[src/rtl/mem_port_arbiter.sv]
// mem_port_arbiter
//   Shares one memory port between an instruction-fetch requester and a
//   load/store requester. Data requests normally win; after STREAK_MAX
//   consecutive data grants while fetch is waiting, fetch gets the next slot.
//   Each access is latched into command registers, held on the memory port
//   until mem_ready, then completed with a one-cycle done pulse. The FSM always
//   passes through IDLE between accesses.
//
// Ports
//   clock, reset          single clock, asynchronous active-low reset
//   if_req/if_addr        fetch request (held until if_done) and address
//   if_done/if_rdata      fetch completion pulse and fetched word
//   d_req/d_wEn/d_addr/d_wdata  load/store request (wEn=1 store)
//   d_done/d_rdata        data completion pulse and load result
//   mem_req/mem_wEn/mem_addr/mem_wdata  memory command
//   mem_rdata/mem_ready   memory response (ready after 1..N cycles)
//   busy                  high whenever the FSM is not in IDLE
module mem_port_arbiter #(
  parameter int ADDRESS_BITS = 16,
  parameter int STREAK_MAX   = 4    // must be >= 1
) (
  input  logic                    clock,
  input  logic                    reset,
  input  logic                    if_req,
  input  logic [ADDRESS_BITS-1:0] if_addr,
  output logic                    if_done,
  output logic [31:0]             if_rdata,
  input  logic                    d_req,
  input  logic                    d_wEn,
  input  logic [ADDRESS_BITS-1:0] d_addr,
  input  logic [31:0]             d_wdata,
  output logic                    d_done,
  output logic [31:0]             d_rdata,
  output logic                    mem_req,
  output logic                    mem_wEn,
  output logic [ADDRESS_BITS-1:0] mem_addr,
  output logic [31:0]             mem_wdata,
  input  logic [31:0]             mem_rdata,
  input  logic                    mem_ready,
  output logic                    busy
);

  localparam int STREAK_W = $clog2(STREAK_MAX + 1);
  localparam logic [STREAK_W-1:0] STREAK_TOP = STREAK_W'(STREAK_MAX);

  typedef enum logic [1:0] {IDLE, BUSY_I, BUSY_D} state_t;

  state_t state, state_nxt;

  logic                    grant_i, grant_d;  // arbitration result in IDLE
  logic                    cpl_i, cpl_d;      // access completes on this edge
  logic [STREAK_W-1:0]     streak;
  logic [ADDRESS_BITS-1:0] cmd_addr;
  logic                    cmd_wen;
  logic [31:0]             cmd_wdata;

  // State register
  always_ff @(posedge clock or negedge reset) begin
    if (!reset) state <= IDLE;
    else        state <= state_nxt;
  end

  // Next state, grant and completion strobes
  always_comb begin
    state_nxt = state;
    grant_i   = 1'b0;
    grant_d   = 1'b0;
    cpl_i     = 1'b0;
    cpl_d     = 1'b0;
    case (state)
      IDLE: begin
        // Fetch only beats a pending data request once the streak is full.
        if (if_req && (!d_req || streak == STREAK_TOP)) begin
          grant_i   = 1'b1;
          state_nxt = BUSY_I;
        end else if (d_req) begin
          grant_d   = 1'b1;
          state_nxt = BUSY_D;
        end
      end
      BUSY_I: begin
        if (mem_ready) begin
          cpl_i     = 1'b1;
          state_nxt = IDLE;
        end
      end
      BUSY_D: begin
        if (mem_ready) begin
          cpl_d     = 1'b1;
          state_nxt = IDLE;
        end
      end
      default: state_nxt = IDLE;
    endcase
  end

  // Command registers, streak counter, done pulses and read-data capture
  always_ff @(posedge clock or negedge reset) begin
    if (!reset) begin
      streak    <= '0;
      cmd_addr  <= '0;
      cmd_wen   <= 1'b0;
      cmd_wdata <= '0;
      if_done   <= 1'b0;
      d_done    <= 1'b0;
      if_rdata  <= '0;
      d_rdata   <= '0;
    end else begin
      if_done <= cpl_i;
      d_done  <= cpl_d;

      if (grant_i) begin
        // Fetches are always reads; zero wdata keeps the bus quiet.
        cmd_addr  <= if_addr;
        cmd_wen   <= 1'b0;
        cmd_wdata <= '0;
        streak    <= '0;
      end

      if (grant_d) begin
        cmd_addr  <= d_addr;
        cmd_wen   <= d_wEn;
        cmd_wdata <= d_wdata;
        // Count only data grants that made fetch wait; saturate at the top.
        if (!if_req)                  streak <= '0;
        else if (streak != STREAK_TOP) streak <= streak + 1'b1;
      end

      if (cpl_i)             if_rdata <= mem_rdata;
      if (cpl_d && !cmd_wen) d_rdata  <= mem_rdata;
    end
  end

  assign mem_req   = (state != IDLE);
  assign busy      = (state != IDLE);
  assign mem_addr  = cmd_addr;
  assign mem_wEn   = cmd_wen;
  assign mem_wdata = cmd_wdata;

endmodule
[config.mk]
export PLATFORM = asap7
export DESIGN_NAME = mem_port_arbiter
export DESIGN_NICKNAME = d
export VERILOG_FILES = /design/src/rtl/mem_port_arbiter.sv
export SDC_FILE = /design/constraint.sdc
export NUM_CORES = 1
export LEC_CHECK = 0
export ABC_AREA = 1
export BUFFER_PORTS_ARGS = -buffer_cell BUFx2_ASAP7_75t_R
export CAP_MARGIN = 10
export CORE_MARGIN = 1.5
export CORE_UTILIZATION = 35
export CORNER = WC
export CTS_CLUSTER_DIAMETER = 20
export DETAILED_ROUTE_END_ITERATION = 16
export GPL_TIMING_DRIVEN = 0
export SETUP_SLACK_MARGIN = 50.0
export SLEW_MARGIN = 30
export SYNTH_ARGS = -nofsm -noshare
export SYNTH_HDL_FRONTEND = slang
export SYNTH_SLANG_ARGS = --single-unit
[constraint.sdc]
# times in ps, capacitances in fF
create_clock -name clock -period 455 [get_ports clock]
set_input_delay 68.25 -clock clock [delete_from_list [all_inputs] [get_ports clock]]
set_output_delay 68.25 -clock clock [all_outputs]
set_load 2 [all_outputs]
=== Yosys cells after proc, flatten, opt, wreduce, memory -nomap -nowiden ===
Index checks and enable logic that the tools add are counted.
W data, S select, Z words.

* Register bits after elaboration: 120
* Bits of input ports: 102
* Logic and storage cells: 48

* Add/sub/neg operators: 1
* Equal/unequal tests: 6
* Multiplexer cells: 22
* Reductions and logical operators: 10

{| class="wikitable"
|+ Operators with widths
! cell !! count
|-
| $mux W32 || 2
|-
| $mux W16 || 2
|-
| $mux W3 || 4
|-
| $mux W1 || 10
|-
| $mux W2 || 3
|-
| $ne A3 B3 Y1 const B || 2
|-
| $pmux W2 S2 || 1
|-
| $reduce_bool A2 Y1 || 2
|-
| $add A3 B1 Y3 const B || 1
|-
| $eq A3 B3 Y1 const B || 1
|-
| $eq A2 B1 Y1 const B || 1
|-
| $eq A2 B2 Y1 const B || 1
|-
| $logic_and A1 B1 Y1 || 2
|-
| $logic_not A1 Y1 || 2
|-
| $logic_not A2 Y1 || 1
|-
| $ne A2 B1 Y1 const B || 1
|-
| $reduce_and A2 Y1 || 1
|-
| $reduce_or A2 Y1 || 1
|-
| $logic_or A1 B1 Y1 || 1
|}

=== Logic depth before layout (Yosys ltp) ===
Gate-level depths: netlist of the first run.

* Depth in word-level cells: 9
* Depth in mapped cells: 8

=== Worst setup path before layout of the first run ===
No wires, ideal clock.

* Path type: register to register
* Start point: register state[1]
* End point: register cmd_addr[11] (netlist: mem_addr[11])
* Arrival time: 352.1 ps
* Required time: 416.4 ps
* Path slack: 64.3 ps
* Stages on the path, launching flop included: 9
* Buffers on the path: 3
* Period minus slack after synthesis: 390.7 ps
* Path through: DFFASRHQNx1 AND2x4 BUFx12f INVx8 AO21x1 BUFx3 BUFx3 NAND2x1 NAND3x1

* Longest elaborated chain between the ends: 3
* Elaborated cells between the ends (all ways): 5
* Classes of those cells: mux (3); reduce/logical (2)

{| class="wikitable"
|+ Ends and longest elaborated chain
! what !! line !! source
|-
| start: declaration || 48 || <nowiki>state_t state, state_nxt;</nowiki>
|-
| start signal: assignment || 60 || <nowiki>else state <= state_nxt;</nowiki>
|-
| $logic_not A2 Y1 * || 70 || <nowiki>case (state)</nowiki>
|-
| $mux W1 || 70 ||
|-
| $mux W16 / $reduce_bool A2 Y1 (equally long branches) || - ||
|-
| end signal: assignment || 114 || <nowiki>cmd_addr <= if_addr;</nowiki>
|-
| end signal: assignment || 121 || <nowiki>cmd_addr <= d_addr;</nowiki>
|-
| end: declaration || 53 || <nowiki>logic [ADDRESS_BITS-1:0] cmd_addr;</nowiki>
|}

Every way passes the cells marked *; elsewhere a longest branch is shown, timed or not.
A chain may end at the register's enable or synchronous reset.

=== Worst setup path in the final report of the first run ===
* Start point: register state[1]
* End point: output port mem_req

* Longest elaborated chain between the ends: 1

{| class="wikitable"
|+ Ends and longest elaborated chain
! what !! line !! source
|-
| $reduce_bool A2 Y1 || 134 || <nowiki>assign mem_req = (state != IDLE);</nowiki>
|-
| end: declaration || 34 || <nowiki>output logic mem_req,</nowiki>
|}

No other way between the ends.

==> flow_summary.toml, run 1 <==
[critical_path]
crit_top_cell = "BUFx6f"
crit_end = "mem_req"
reg2reg_depth = 7
max_stage_delay_ps = 99
slowest_stage = "DFFASRHQNx1"
path_delay_family = "flip-flops"
r2r_end = "d_rdata[12]"
worstPathCellList = "AND2x4, BUFx12f, INVx8, BUFx6f, BUFx6f"
start_kind = "flip-flop"
crit_type = "reg2out"
cp.required_ps = 387
r2r_start = "state[1]"
crit_buf_inv = 4
startpoint = "state[1]"
endpoint_kind = "output port"
rrSetupSlack_ps = 58
cp_num_cells = 5
crit_fanout = 3
arrival_ps = 344

[synth]
seq_area_frac_synth_pct = 52.6
netlist_area_sq_um = 86.4
synth_cell_types = 20
ys_ff_latch = 120
synth_area_per_cell_sq_um = 0.144
synth-warning-count = 1
netlist_instances = 600

[sta]
slew_headroom_pct = 46.2
fin_crit_ps = 412
worstMarginPinSlew_ps = 172
setup-tns-final_ps = 0
setup_viol = 0
hold_viol_final = 0
rsz0062_at_grt = "true"
slew_viol_final = 0
clock.fmax_ghz = 2.43
fin_crit_sh_pct = 90.6
skew_ps = 10.2

[detailed_routing]
wire_per_inst_microns = 1.77
ant_nets = 0
wl_mm = 2.22
drc = 0
dr_wl_m4_microns = 262
wl_m2_microns = 849
vias = 6990
dr.first_iter.drc_count = 104
dr_wl_m3_microns = 991
vias_per_cell = 5.58
drtPass1Iterations = 5

[global_route]
grt_pass1_vias = 6716
grt-ovfl-total = 0
grt_start_max_net_pins = 48
grt_pass1_wl_mm = 3.40
gr-usage-all-layers_pct = 7.58

[die]
start_util_pct = 35.9
die_h_microns = 18.7
die_width_microns = 18.7
ios = 219
coreArea_sq_um = 241
die_area_sq_um = 350
rows = 57

[clocking]
clk_path_buf_depth = 2
cts_sinks = 120
cts_root_buf = "BUFx4"
cts_tree = "built"
insertion_delay_ps = 124
clk_pin_slew_ps = 22
htreeDepth = 4
numCtsBuffers = 17

[pwr]
vdd_drop_max_mv = 3.78
p_leak_nw = 1290
fin_total_pwr_w = 0.00143
cellPowerDensity_nw_per_um2 = 11000

[run]
drv_cap = 0

[place]
placedCellCount = 1053
dpl.hpwl_mm = 1.64
port_buffers = 218
place.gp.congestion = 0.541

[layout]
n_antenna_cell = 0
syn_to_final_growth_pct = 50.8
layout.nets = 1228
final.fill_count = 1298
final_cells = 1253
drive_above_1_share_pct = 40.5

[outcome]
status = "completed"

[min_path]
hold_class = "in2reg"
how the worst min path moves through the flow:
stage	end	cells past startpoint	start
floorplan	d_done	0	reset
finish	if_rdata[15]	3	mem_rdata[15]
detailed placement	d_done	1	reset
global placement	mem_wdata[28]	3	d_wdata[28]
global route	if_rdata[2]	3	mem_rdata[2]
CTS	if_rdata[8]	3	mem_rdata[8]
placed cells by master (no fill, tap or decap):
master and n:
BUFx24 1, BUFx16f 1, OAI21x1 39, INVx8 1, OR4x1 1, DFFASRHQNx1 120, INVx5 1, BUFx12f 6
BUFx4f 5, INVx4 4, NAND2x1 55, TIEHIx1 120, NAND3x1 50, BUFx10 19, AND2x4 1, INVx3 4
NAND2x2 2, AOI21x1 5, NOR2x1 34, AO21x1 65, BUFx4 1, BUFx6f 11, BUFx3 12, XOR2x2 1
INVx1 155, BUFx8 3, BUFx2 388, AND3x1 34
registers in the layout, indices dropped and copies added (netlist names):
name	flops
streak	3
mem_wdata	32
d_rdata	32
mem_wEn	1
if_rdata	32
if_done	1
mem_addr	16
state	2
d_done	1
layer usage:
metal / track usage, % / share of wire (%) / vias up
M7: 0 / 0 / -
M6: 0 / 0 / 0
M5: 2.69 / 5.3 / 0
M4: 3.94 / 12 / 112
M3: 14.1 / 45 / 393
M2: 16.8 / 38 / 3740
M1: - / - / 2745
stage by stage:
| stage | util (%) | cell area [sq um] | hold WS, ps | setup slack [ps] |
|---|---|---|---|---|
| floorplan | - | 91.6 | 40.0 | 64.3 |
| global placement | 46.0 | 111 | 100 | -1.23 |
| detailed placement | 46.4 | 112 | 81.3 | 33.3 |
| CTS | 52.9 | 128 | 1.72 | 39.7 |
| global route | 54.1 | 130 | -0.766 | 26.3 |
| finish | 54.1 | 130 | 6.65 | 42.9 |
repair_timing:
| item | 4_1_cts | 5_1_grt |
|---|---|---|
| setup buffers | 7 | 6 |
| hold endpoints to repair | 148 | 20 |
| setup endpoints to repair | 100 | 104 |
| pin swaps | 2 | 2 |
| gates resized for setup | 16 | 22 |
| hold buffers | 135 | 20 |
report_power, final:
| part | switching, W | internal [W] |
|---|---|---|
| clock | 0.000105 | 0.000163 |
| combinational | 0.000389 | 0.000325 |
| sequential | 0.0000464 | 0.000400 |
layout make-up:
type                            instances  area (sq um)  area share, %
Inverter                              156          6.93           5.31
Clock inverter                          9         0.744          0.570
Tap cell                              114          3.32           2.55
Clock buffer                           23          4.40           3.38
Multi-Input combinational cell        287          30.3           23.2
Tie cell                              120          5.25           4.03
Buffer                                 36          4.78           3.67
Timing Repair Buffer                  388          29.2           22.4
Sequential cell                       120          45.5           34.9
worst register-to-register path: stages, from the launching register on:
cell	delay (ps)
DFFASRHQNx1	99
BUFx2	48
INVx1	23
AND3x1	39
BUFx3	41
BUFx4f	45
AND3x1	43
AO21x1	26
kinds of logic (layout without fill, tap and decap cells):
| logic type | Yosys count | after routing | synth area share [%] |
|---|---|---|---|
| simple gates | 177 | 177 | 22.3 |
| buf+inv | 192 | 612 | 12.3 |
| flops | 120 | 120 | 52.6 |
| compound gates | 109 | 109 | 12.5 |
| xor+xnor | 1 | 1 | 0.186 |
| other cells | 1 | 120 | 0.0506 |
cells in the mapped netlist:
cell type / n / area, sq um
AOI21x1: 5 / 0.583
TIEHIx1: 1 / 0.0437
NAND2x2: 1 / 0.146
BUFx4f: 1 / 0.117
BUFx12f: 4 / 1.05
BUFx6f: 2 / 0.292
INVx1: 155 / 6.78
OR4x1: 1 / 0.102
XOR2x2: 1 / 0.160
DFFASRHQNx1: 120 / 45.5
AO21x1: 65 / 5.69
AND3x1: 34 / 2.97
OAI21x1: 39 / 4.55
NAND2x1: 56 / 4.90
AND2x4: 1 / 0.146
INVx8: 1 / 0.146
NOR2x1: 34 / 2.97
BUFx3: 12 / 1.05
NAND3x1: 50 / 8.02
BUFx2: 17 / 1.24
(Power assumes the default switching activity.)
==> run 2: changes to the inputs <==
--- a/config.mk
+++ b/config.mk
@@ -9,7 +9,7 @@
 export BUFFER_PORTS_ARGS = -buffer_cell BUFx2_ASAP7_75t_R
 export CAP_MARGIN = 10
 export CORE_MARGIN = 1.5
-export CORE_UTILIZATION = 35
+export CORE_UTILIZATION = 33
 export CORNER = WC
 export CTS_CLUSTER_DIAMETER = 20
 export DETAILED_ROUTE_END_ITERATION = 16
==> constraint.sdc (replaced) <==
# times in ps, capacitances in fF
create_clock -name clock -period 440 [get_ports clock]
set_input_delay 66 -clock clock [delete_from_list [all_inputs] [get_ports clock]]
set_output_delay 66 -clock clock [all_outputs]
set_load 2 [all_outputs]
==> run 2 against run 1 <==
  * Sequential share of layout area fell by 0.73 points
  * Sequential power is 4% higher
  * Cell count increased by 2.0%
  * Register-to-register slack got worse by 9.6 ps
  * Hold slack improved by 0.13 ps
  * First-iteration DRC count grew 43%
  * Total power up 5.1%
  * Via count is 3.7% higher
  * Count of clock-buffer cells in the layout down 2
  * Cell area increased by 2.1%
  * Utilization decreased by 2.3 points
  * Largest power group unchanged
  * Highest routed layer unchanged
==> flow_summary.toml, run 2 (same netlist as run 1, synthesis figures left out) <==
[global_route]
busiest_layer = "M2"
grt_start_max_net_pins = 47
grt_pass1_wl_mm = 3.54
grt_util_m2_pct = 17.3
gr-usage-all-layers_pct = 7.46
grt_use_m3_pct = 13.3
grt_util_m4_pct = 4.09
grt_pass1_vias = 6744
grt-ovfl-total = 0

[critical_path]
reg2reg_depth = 7
startpoint = "state[1]"
r2r_start = "state[1]"
crit_buf_inv = 4
path_delay_family = "flip-flops"
cp_num_cells = 5
rrSetupSlack_ps = 49
start_kind = "flip-flop"
r2r_end = "d_rdata[14]"
arrival_ps = 343
crit_fanout = 3
worstPathCellList = "AND2x4, BUFx12f, INVx8, BUFx6f, BUFx6f"
max_stage_delay_ps = 98
crit_top_cell = "BUFx6f"
cp.required_ps = 374
slowest_stage = "DFFASRHQNx1"
endpoint_kind = "output port"
crit_end = "mem_req"
crit_type = "reg2out"

[layout]
layout_commonest_cell = "BUFx2"
final_cells = 1278
layout.nets = 1249
design_area_sq_um = 133
drive_above_1_share_pct = 41.6
final.fill_count = 1324
n_antenna_cell = 0
syn_to_final_growth_pct = 54.1
mostFrequentLayoutCells = "BUFx2, INVx1, DFFASRHQNx1, TIEHIx1, AO21x1"

[pwr]
vdd_drop_max_mv = 4.84
clockPowerShare_pct = 18.6
swShare_pct = 38.1
p_leak_nw = 1340
cellPowerDensity_nw_per_um2 = 11300
power_frac_seq_pct = 30.8
switchingPower_w = 0.000572
fin_total_pwr_w = 0.00150
power_frac_comb_pct = 50.6
internal-power_w = 0.000928

[die]
die_h_microns = 19.2
die_area_sq_um = 368
ios = 219
rows = 59
start_util_pct = 33.6
die_width_microns = 19.2
coreArea_sq_um = 257

[sta]
clock.fmax_ghz = 2.44
skew_ps = 7.65
setup-tns-final_ps = 0
rsz0062_at_grt = "true"
slew_viol_final = 0
timing.hold.ws_ps = 6.78
fin_crit_ps = 409
slew_headroom_pct = 53.0
setup_viol = 0
hold_viol_final = 0
fin_crit_sh_pct = 93.0
worstMarginPinSlew_ps = 150

[detailed_routing]
vias = 7249
wl_mm = 2.31
vias_per_cell = 5.67
ant_nets = 0
drc = 0
drtPass1Iterations = 3
wire_per_inst_microns = 1.81
dr.first_iter.drc_count = 149

[min_path]
worstHoldStart = "mem_rdata[2]"
hold_class = "in2reg"

[clocking]
cts_root_buf = "BUFx4"
clk_pin_slew_ps = 21
numCtsBuffers = 17
htreeDepth = 4
clk_path_buf_depth = 2
cts_tree = "built"
insertion_delay_ps = 122
cts_sinks = 120

[place]
dpl.hpwl_mm = 1.64
port_buffers = 218
placedCellCount = 1057
place_area_sq_um = 112
place.gp.congestion = 0.549

[run]
drv_cap = 0

[outcome]
status = "completed"
==> run 2: power by group through the flow <==
stage                     registers, W  logic, W  clock network (W)
final                         0.000463  0.000760           0.000280
after global routing          0.000469  0.000803           0.000294
after CTS                     0.000463  0.000740           0.000285
after detailed placement      0.000472  0.000680                  0
after global placement        0.000472  0.000676                  0
after floorplan               0.000466  0.000473                  0
==> run 2: metal layers <==
layer,vias to the layer above,wire [microns]
M4,100,321
M5,0,92
M7,-,0
M1,2787,-
M3,502,1010
M2,3860,887
M6,0,0
==> run 2: how the worst min path moves through the flow <==
stage,end,slack [ps],depth (start not counted)
after floorplan,d_done,38,0
after global placement,mem_wdata[17],98,3
after detailed placement,if_rdata[19],81,1
after CTS,if_rdata[11],0.03,3
after global routing,mem_addr[5],0.3,4
final,if_rdata[2],7,3
==> run 2: stage by stage <==
step                      utilization (%)  worst slack (ps)
after global routing                 51.8              17.7
after CTS                            50.6              27.3
after floorplan                         -              49.3
final                                51.8              30.7
after detailed placement             43.5              16.3
after global placement               43.1             -17.2
==> run 2: area by class of cell <==
class / count / area (sq um) / share of cell area [%]
flip-flops and latches: 120 / 45.5 / 34.2
repair buffers: 409 / 31.2 / 23.4
multi-input cells: 287 / 30.3 / 22.7
inverters: 156 / 6.94 / 5.21
tie cells: 120 / 5.25 / 3.94
plain buffers: 36 / 5.21 / 3.91
clock buffers: 21 / 4.16 / 3.12
well taps: 118 / 3.44 / 2.58
clock inverters: 11 / 1.24 / 0.930
==> run 2: what timing repair did <==
item,in CTS,in global routing
hold endpoints to repair,148,22
gates cloned,1,4
hold buffers,147,22
pin swaps,3,2
endpoints found under the setup margin,113,106
gates resized for setup,38,23
setup buffers,10,5
==> run 2: worst reg2reg max path: cells and delay by family (launching register included) <==
| family | cells | stage delay (ps) |
|---|---|---|
| AND/OR/NAND/NOR | 2 | 79 |
| buffers and inverters | 4 | 155 |
| flip-flops | 1 | 98 |
| AO/OA/AOI/OAI | 1 | 26 |
==> run 3: changes to the inputs <==
==> constraint.sdc (replaced) <==
# times in ps, capacitances in fF
create_clock -name clock -period 400 [get_ports clock]
set_input_delay 60 -clock clock [delete_from_list [all_inputs] [get_ports clock]]
set_output_delay 60 -clock clock [all_outputs]
set_load 2 [all_outputs]
==> run 3 against run 2 <==
  * Cell area increased by 5.6%
  * Critical endpoint unchanged
  * Count of clock-buffer cells in the layout stayed put
  * The flow now finishes with violations (setup timing)
  * Routed wire length is 1.2% higher
  * Cell count up 4.5%
==> flow_summary.toml, run 3 (same netlist as run 1, synthesis figures left out) <==
[clocking]
insertion_delay_ps = 123
cts_sinks = 120
cts_tree = "built"
cts_root_buf = "BUFx4"
clk_path_buf_depth = 2
clk_pin_slew_ps = 22
numCtsBuffers = 17
htreeDepth = 4

[critical_path]
cp.required_ps = 340
crit_fanout = 3
arrival_ps = 344
endpoint_kind = "output port"
start_kind = "flip-flop"
crit_type = "reg2out"
r2r_start = "state[1]"
startpoint = "state[1]"

[layout]
n_antenna_cell = 0
syn_to_final_growth_pct = 62.7
multi_input_area_sq_um = 31.1
layout_commonest_cell = "BUFx2"
layout.nets = 1306
drive_above_1_share_pct = 46.5
final_cells = 1335
mostFrequentLayoutCells = "BUFx2, INVx1, DFFASRHQNx1, TIEHIx1, AO21x1"
regArea_sq_um = 45.5
final.fill_count = 1348

[detailed_routing]
ant_nets = 0
drc = 0
wl_m2_microns = 890
wl_mm = 2.34
dr.first_iter.drc_count = 94
vias = 7421
dr_wl_m4_microns = 299
wire_per_inst_microns = 1.75
drtPass1Iterations = 4
dr_wl_m3_mm = 1.04
vias_per_cell = 5.56

[global_route]
gr-usage-all-layers_pct = 7.59
grt-ovfl-total = 0
grt_start_max_net_pins = 42
grt_pass1_wl_mm = 3.61
grt_pass1_vias = 7053

[run]
drv_cap = 0

[pwr]
vdd_drop_max_mv = 5.49
power_frac_comb_pct = 53.9
switchingPower_w = 0.000660
swShare_pct = 37.4
power_frac_seq_pct = 28.7
p_leak_nw = 1490
internal-power_w = 0.00110
clockPowerShare_pct = 17.4
cellPowerDensity_nw_per_um2 = 12600

[place]
dp_slack_ps = -15.5
placedCellCount = 1057
port_buffers = 218
dpl.hpwl_mm = 1.64
place.gp.congestion = 0.545

[min_path]
hold_class = "in2reg"
worstHoldStart = "if_addr[12]"

[sta]
clock.fmax_ghz = 2.48
skew_ps = 8.67
worstMarginPinSlew_ps = 107
setup_viol = 5
slew_viol_final = 0
fin_crit_ps = 404
hold_viol_final = 0
slew_headroom_pct = 66.7
timing.final.ws_setup_ps = -3.79
fin_crit_sh_pct = 101
rsz0062_at_grt = "true"

[die]
die_width_microns = 19.2
rows = 59
ios = 219
die_area_sq_um = 368
die_h_microns = 19.2
start_util_pct = 33.6
coreArea_sq_um = 257

[outcome]
status = "finished, violations left"
violations = "setup timing"
## run 3: cell count changes in the layout (fill, tap and decap cells not counted), sizes merged
cell	previous run	this run
BUF	466	523
## run 3: power groups by stage
stage	Combinational [W]	Clock, W	Sequential (W)
after CTS	0.000913	0.000312	0.000508
after floorplan	0.000555	0	0.000512
after global placement	0.000780	0	0.000519
after global routing	0.00100	0.000322	0.000513
final	0.000953	0.000307	0.000506
after detailed placement	0.000784	0	0.000519
## run 3: final timing paths
check                               end  slack (ps)  cells past startpoint
hold / removal             mem_addr[12]           3                      4
setup reg to reg           mem_addr[12]          -2                     10
hold reg to reg             d_rdata[31]         102                      2
setup / recovery                mem_req          -4                      5
min in group asynchronous  mem_wdata[9]          11                      4
max in group asynchronous   if_rdata[7]         329                      4
## run 3: metal layers
layer / track usage (%) / share of wire [%] / up-vias
M1: - / - / 2901
M3: 14.2 / 45 / 508
M7: 0 / 0 / -
M6: 0 / 0 / 0
M5: 2.25 / 4.4 / 0
M4: 3.83 / 13 / 105
M2: 17.2 / 38 / 3907
## run 3: per-stage QoR
stage	setup TNS [ps]	hold slack, ps	area, sq um	power [W]	util, %
after CTS	-6.03	0.0453	137	0.00173	53.2
after global placement	-5549	91.8	113	0.00130	43.8
after floorplan	0	31.8	93.4	0.00107	-
final	-9.40	2.78	141	0.00177	54.7
after global routing	-228	-1.25	141	0.00184	54.7
after detailed placement	-407	76.6	114	0.00130	44.2
## run 3: area by class of cell
cell class                      instances  area share (%)
Buffer                                 36            4.35
Clock buffer                           21            2.95
Clock inverter                         11           0.881
Inverter                              156            5.07
Multi-Input combinational cell        287            22.1
Sequential cell                       120            32.3
Tap cell                              118            2.45
Tie cell                              120            3.73
Timing Repair Buffer                  466            26.1
## run 3: critical path: stages, from the launching register on
cell	delay [ps]
DFFASRHQNx1	98
AND2x4	42
BUFx12f	27
INVx8	10
BUFx6f	20
BUFx6f	22
## run 3: timing repair
item	in CTS	in global routing
endpoints found under the setup margin	116	156
hold endpoints to repair	155	8
hold buffers	182	10
pin swaps	3	2
gates cloned	7	1
setup buffers	18	28
